--- config.mk ---
export PLATFORM = ihp-sg13g2
export DESIGN_NAME = fifo_reader_flat
export DESIGN_NICKNAME = d
export VERILOG_FILES = /design/src/rtl/fifo_reader_if.sv /design/src/rtl/fifo_reader.sv /design/src/flat_wrapper.sv
export SDC_FILE = /design/constraint.sdc
export NUM_CORES = 1
export LEC_CHECK = 0
export BUFFER_PORTS_ARGS = -buffer_cell sg13g2_buf_4
export CAP_MARGIN = 20
export CORE_AREA = 18 18 100 103
export DETAILED_ROUTE_END_ITERATION = 12
export DIE_AREA = 0 0 118 121
export GPL_TIMING_DRIVEN = 0
export PLACE_DENSITY = 0.86
export SLEW_MARGIN = 0
export SYNTH_ARGS = -nofsm -noshare
export SYNTH_HDL_FRONTEND = slang
export SYNTH_SLANG_ARGS = --single-unit
--- constraint.sdc ---
create_clock -name clk -period 2.7 [get_ports clk]
set_input_delay 0.54 -clock clk [delete_from_list [all_inputs] [get_ports clk]]
set_output_delay 0.54 -clock clk [all_outputs]
set_load 0.02 [all_outputs]
--- src/rtl/fifo_reader_if.sv ---
// Handshake bundle between fifo_reader, its upstream FIFO and the downstream consumer.
// master = fifo_reader side, slave = the surrounding environment.
interface fifo_reader_if #(
    parameter int DATA_W = 8,
    parameter int CNT_W  = 16
);
    logic              en;
    logic              fifo_empty;
    logic [DATA_W-1:0] fifo_data_out;
    logic              fifo_read;
    logic              out_valid;
    logic [DATA_W-1:0] out_data;
    logic              out_ready;
    logic [CNT_W-1:0]  words_read;
    logic              busy;

    modport master (
        input  en, fifo_empty, fifo_data_out, out_ready,
        output fifo_read, out_valid, out_data, words_read, busy
    );

    modport slave (
        output en, fifo_empty, fifo_data_out, out_ready,
        input  fifo_read, out_valid, out_data, words_read, busy
    );
endinterface

--- src/rtl/fifo_reader.sv ---
// Reads words from a FIFO with one-cycle read latency into a 2-entry skid buffer
// and presents them on a valid/ready output, counting delivered words.
module fifo_reader #(
    parameter int DATA_W = 8,
    parameter int CNT_W  = 16
) (
    input  logic          clk,
    input  logic          rst,
    fifo_reader_if.master bus
);

    logic [1:0]        occ;
    logic              pending;
    logic [DATA_W-1:0] head_q;
    logic [DATA_W-1:0] tail_q;
    logic [CNT_W-1:0]  cnt_q;

    logic              pop;
    logic [2:0]        fill_after_pop;

    // occ + pending <= 2 always holds, so this never underflows
    assign pop            = (occ != 2'd0) && bus.out_ready;
    assign fill_after_pop = {1'b0, occ} + {2'b00, pending} - {2'b00, pop};

    assign bus.fifo_read  = !rst && bus.en && !bus.fifo_empty && (fill_after_pop < 3'd2);
    assign bus.out_valid  = (occ != 2'd0);
    assign bus.out_data   = head_q;
    assign bus.words_read = cnt_q;
    assign bus.busy       = (occ != 2'd0) || pending;

    always_ff @(posedge clk) begin
        if (rst) begin
            occ     <= 2'd0;
            pending <= 1'b0;
            head_q  <= '0;
            tail_q  <= '0;
            cnt_q   <= '0;
        end else begin
            pending <= bus.fifo_read;
            unique case ({pending, pop})
                2'b10: begin
                    if (occ == 2'd0) head_q <= bus.fifo_data_out;
                    else             tail_q <= bus.fifo_data_out;
                    occ <= occ + 2'd1;
                end
                2'b01: begin
                    head_q <= tail_q;
                    occ    <= occ - 2'd1;
                end
                2'b11: begin
                    // Capture and pop together: the incoming word lands behind whatever stays
                    if (occ == 2'd2) begin
                        head_q <= tail_q;
                        tail_q <= bus.fifo_data_out;
                    end else begin
                        head_q <= bus.fifo_data_out;
                    end
                end
                default: ;
            endcase
            if (pop && (cnt_q != '1)) cnt_q <= cnt_q + 1'b1;
        end
    end

endmodule

--- src/flat_wrapper.sv ---
// flat-port wrapper written by rule: the top's interface ports become plain ports
module fifo_reader_flat 
#(
    parameter int DATA_W = 8,
    parameter int CNT_W  = 16
)
  (clk, rst, bus_en, bus_fifo_empty, bus_fifo_data_out, bus_out_ready, bus_fifo_read, bus_out_valid, bus_out_data, bus_words_read, bus_busy);
  fifo_reader_if #(.DATA_W(DATA_W), .CNT_W(CNT_W)) bus_i ();
  input  logic clk;
  input  logic rst;
  input wire logic [$bits(bus_i.en)-1:0] bus_en;
  input wire logic [$bits(bus_i.fifo_empty)-1:0] bus_fifo_empty;
  input wire logic [$bits(bus_i.fifo_data_out)-1:0] bus_fifo_data_out;
  input wire logic [$bits(bus_i.out_ready)-1:0] bus_out_ready;
  output wire logic [$bits(bus_i.fifo_read)-1:0] bus_fifo_read;
  output wire logic [$bits(bus_i.out_valid)-1:0] bus_out_valid;
  output wire logic [$bits(bus_i.out_data)-1:0] bus_out_data;
  output wire logic [$bits(bus_i.words_read)-1:0] bus_words_read;
  output wire logic [$bits(bus_i.busy)-1:0] bus_busy;
  assign bus_i.en = bus_en;
  assign bus_i.fifo_empty = bus_fifo_empty;
  assign bus_i.fifo_data_out = bus_fifo_data_out;
  assign bus_i.out_ready = bus_out_ready;
  assign bus_fifo_read = bus_i.fifo_read;
  assign bus_out_valid = bus_i.out_valid;
  assign bus_out_data = bus_i.out_data;
  assign bus_words_read = bus_i.words_read;
  assign bus_busy = bus_i.busy;
  fifo_reader #(.DATA_W(DATA_W), .CNT_W(CNT_W)) u_core (.clk(clk), .rst(rst), .bus(bus_i));
endmodule
==> metrics <==
run status=finished clean; Reg area=1710 um2; 1st-iter DRT viols=91; WHS=314 ps; Slew @ Worst Pin=370 ps; ANT nets after route=0; clock root buffer=buf_4; Die Ht=121 um; layout cell share with drive strength beyond 1=17.4%; Clk pwr share=23.2%; via count=1547; sw frac=17.7%; Static Leak=177 nW; Initial DRT Pass Iterations=4; Worst Setup Path Type=in2out; Syn Area/Cell=16.7 um2; site row count=22; CTS tree=built; Initial Utilization=48.1%; final worst slack=752 ps; via-per-instance ratio=5.37; fin crit period=1950 ps; Pwr Density=257 nW/um2; switching power=0.000194 W; Ys Warns=1; most frequent CP cell=buf_1; GR Overflow Total=0; area of the die=14300 um2; cell area after synthesis=3270 um2; Relative slew margins=85.3%; num ports=40; Area after DPL=4120 um2; Worst EP required=2160 ps; count of unique library cells instantiated by Yosys=26; first-pass GRT wire length=10100 um; CP startpoint=rst; worst IR drop on VDD=4.58 mV; cts repair resizes=0; Reg2Reg Depth=9; Setup Fix Bufs, Post-CTS=0; Syn Inst Count=195; Slew Viols, Final=0; CP max FO=8; Num CTS Buffers=9; worst-skew pair later-pin latency=230 ps; GRT Util Overall=6.67%; cts hold-fix bufs=0; Die W=118 um; Post-Route WL=6260 um; Layout area overhead=30.8%; fin nets=298; Worst setup SP type=primary input; Final Hold Vio Count=0; Hold WC Path Type=reg2reg; core box area=6790 um2; clock sinks=35; Worst Setup EP=bus_fifo_read; area of the multi-input gates=1340 um2; vias in the first global route=1645; CP max stage cell=nor4_1; CP endpoint kind=output pin; CP Cell Sequence=buf_1 > buf_1 > buf_1 > buf_1 > nor4_1 > buf_4; htree depth=3; arrival time at the worst endpoint=1410 ps; Post-DP HPWL=4910 um; Filler cells=373; Synth Register Bits=35; worst reg2reg setup slack=1190 ps; worst r2r dst=u_core.bus.out_data[7]; # diodes=0; Metal4 Wirelength=211 um; setup TNS=0 ps; IO buf count=38; Gate power share=9.9%; RSZ-0062 raised after global routing=no; Seq/Total Area, Yosys=52.5%; WL Metal3=2420 um; DRC violations left=0; Final Skew=3.73 ps; largest net degree at the start of global routing=9; Top FF cell, synth=dfrbpq_1; max-cap violations=0; FF-to-FF Start=u_core.occ[0]; P_int=0.000904 W; Fmax=0.513 GHz; Clock Pin Slew Worst Setup and Hold Paths=40 ps; Metal2 Routed Length=3630 um; n_taps=0; clk buf depth=2; worst stage delay on the critical path=210 ps; final setup vio count=0; fin area=4270 um2; gp weighted congestion=0.474; pre-CTS setup slack=748 ps; WL/cell=21.7 um; initial antenna violation count=0; fin crit share=72.1%; Reg power frac=66.9%; max-fanout violation count=0
## area by class of cell
type                            count  share of cell area [%]
Sequential cell                    35                    40.1
Multi-Input combinational cell    124                    31.3
Timing Repair Buffer               45                    14.1
Tie cell                           35                    5.94
Inverter                           26                    3.31
Clock buffer                        9                    3.06
Buffer                              9                    1.53
Clock inverter                      5                   0.637
## through the flow
stage          power, W  std cells  util (%)
5_1_grt         0.00115        288      63.0
2_1_floorplan  0.000802        229         -
3_3_place_gp   0.000847        267      59.9
3_5_place_dp   0.000853        274      60.6
4_1_cts         0.00111        288      63.0
6_report        0.00110        288      63.0
## cells in the mapped netlist, types with 2 or more instances
| library cell | n | area share, % |
|---|---|---|
| dfrbpq_1 | 35 | 53 |
| inv_1 | 26 | 4.3 |
| a21oi_1 | 19 | 5.3 |
| mux2_1 | 19 | 11 |
| o21ai_1 | 19 | 5.3 |
| nor2_1 | 17 | 3.8 |
| buf_1 | 9 | 2.0 |
| nor3_1 | 8 | 2.2 |
| nand2_1 | 6 | 1.3 |
| nand4_1 | 6 | 2.0 |
| nor2b_1 | 6 | 1.7 |
| nand3_1 | 4 | 1.1 |
| nor4_1 | 4 | 1.3 |
| and2_1 | 2 | 0.56 |
| and4_1 | 2 | 0.89 |
| nand2b_1 | 2 | 0.56 |
| xnor2_1 | 2 | 0.89 |
## routing by layer
layer	share of wire [%]	GRT usage, %	vias to the layer above
Metal3	39	9.39	39
Metal5	0	0	-
Metal1	-	-	846
Metal4	3.4	0.208	0
Metal2	58	18.4	662
## cells in the final DEF, fill, tap and decap left out, types with 6 or more instances in the layout
cell      instances
a21oi_1          19
buf_1            16
buf_4            47
dfrbpq_1         35
inv_1            31
mux2_1           19
nand2_1           6
nand4_1           6
nor2_1           17
nor2b_1           6
nor3_1            8
o21ai_1          19
tiehi            35
## worst min path at each step
| stage | from | to | slack [ps] | cells after the start |
|---|---|---|---|---|
| 6_report | u_core.bus.words_read[7] | u_core.bus.words_read[7] | 310 | 2 |
| 5_1_grt | u_core.bus.words_read[7] | u_core.bus.words_read[7] | 340 | 2 |
| 3_5_place_dp | u_core.bus.words_read[7] | u_core.bus.words_read[7] | 300 | 2 |
| 4_1_cts | u_core.bus.words_read[7] | u_core.bus.words_read[7] | 310 | 2 |
| 3_3_place_gp | u_core.bus.words_read[7] | u_core.bus.words_read[7] | 300 | 2 |
| 2_1_floorplan | u_core.tail_q[0] | u_core.tail_q[0] | 330 | 3 |
## worst max-delay path, delay by kind of cell
kind          cells  cell delay (ps)
buf+inv           5              660
simple gates      1              210
## power groups by stage
stage / clock network (W) / logic [W] / registers [W]
2_1_floorplan: 0 / 0.0000523 / 0.000750
3_3_place_gp: 0 / 0.000104 / 0.000743
3_5_place_dp: 0 / 0.000110 / 0.000744
4_1_cts: 0.000264 / 0.000110 / 0.000735
5_1_grt: 0.000290 / 0.000121 / 0.000736
6_report: 0.000255 / 0.000109 / 0.000735
## cells by family (layout without fill, tap and decap cells)
logic type / count (synthesis) / after routing / synth area share [%]
compound gates: 40 / 40 / 11.4
simple gates: 63 / 63 / 18.1
xor+xnor: 2 / 2 / 0.889
buf+inv: 35 / 94 / 6.33
flops: 35 / 35 / 52.5
mux: 19 / 19 / 10.6
other cells: 1 / 35 / 0.222
## state kept, by name (all words and copies together) (netlist names)
signal	flops
u_core.tail_q	8
u_core.pending	1
u_core.occ	2
u_core.bus.words_read	16
u_core.bus.out_data	8
Note: power is estimated with default switching activity, not from simulation.
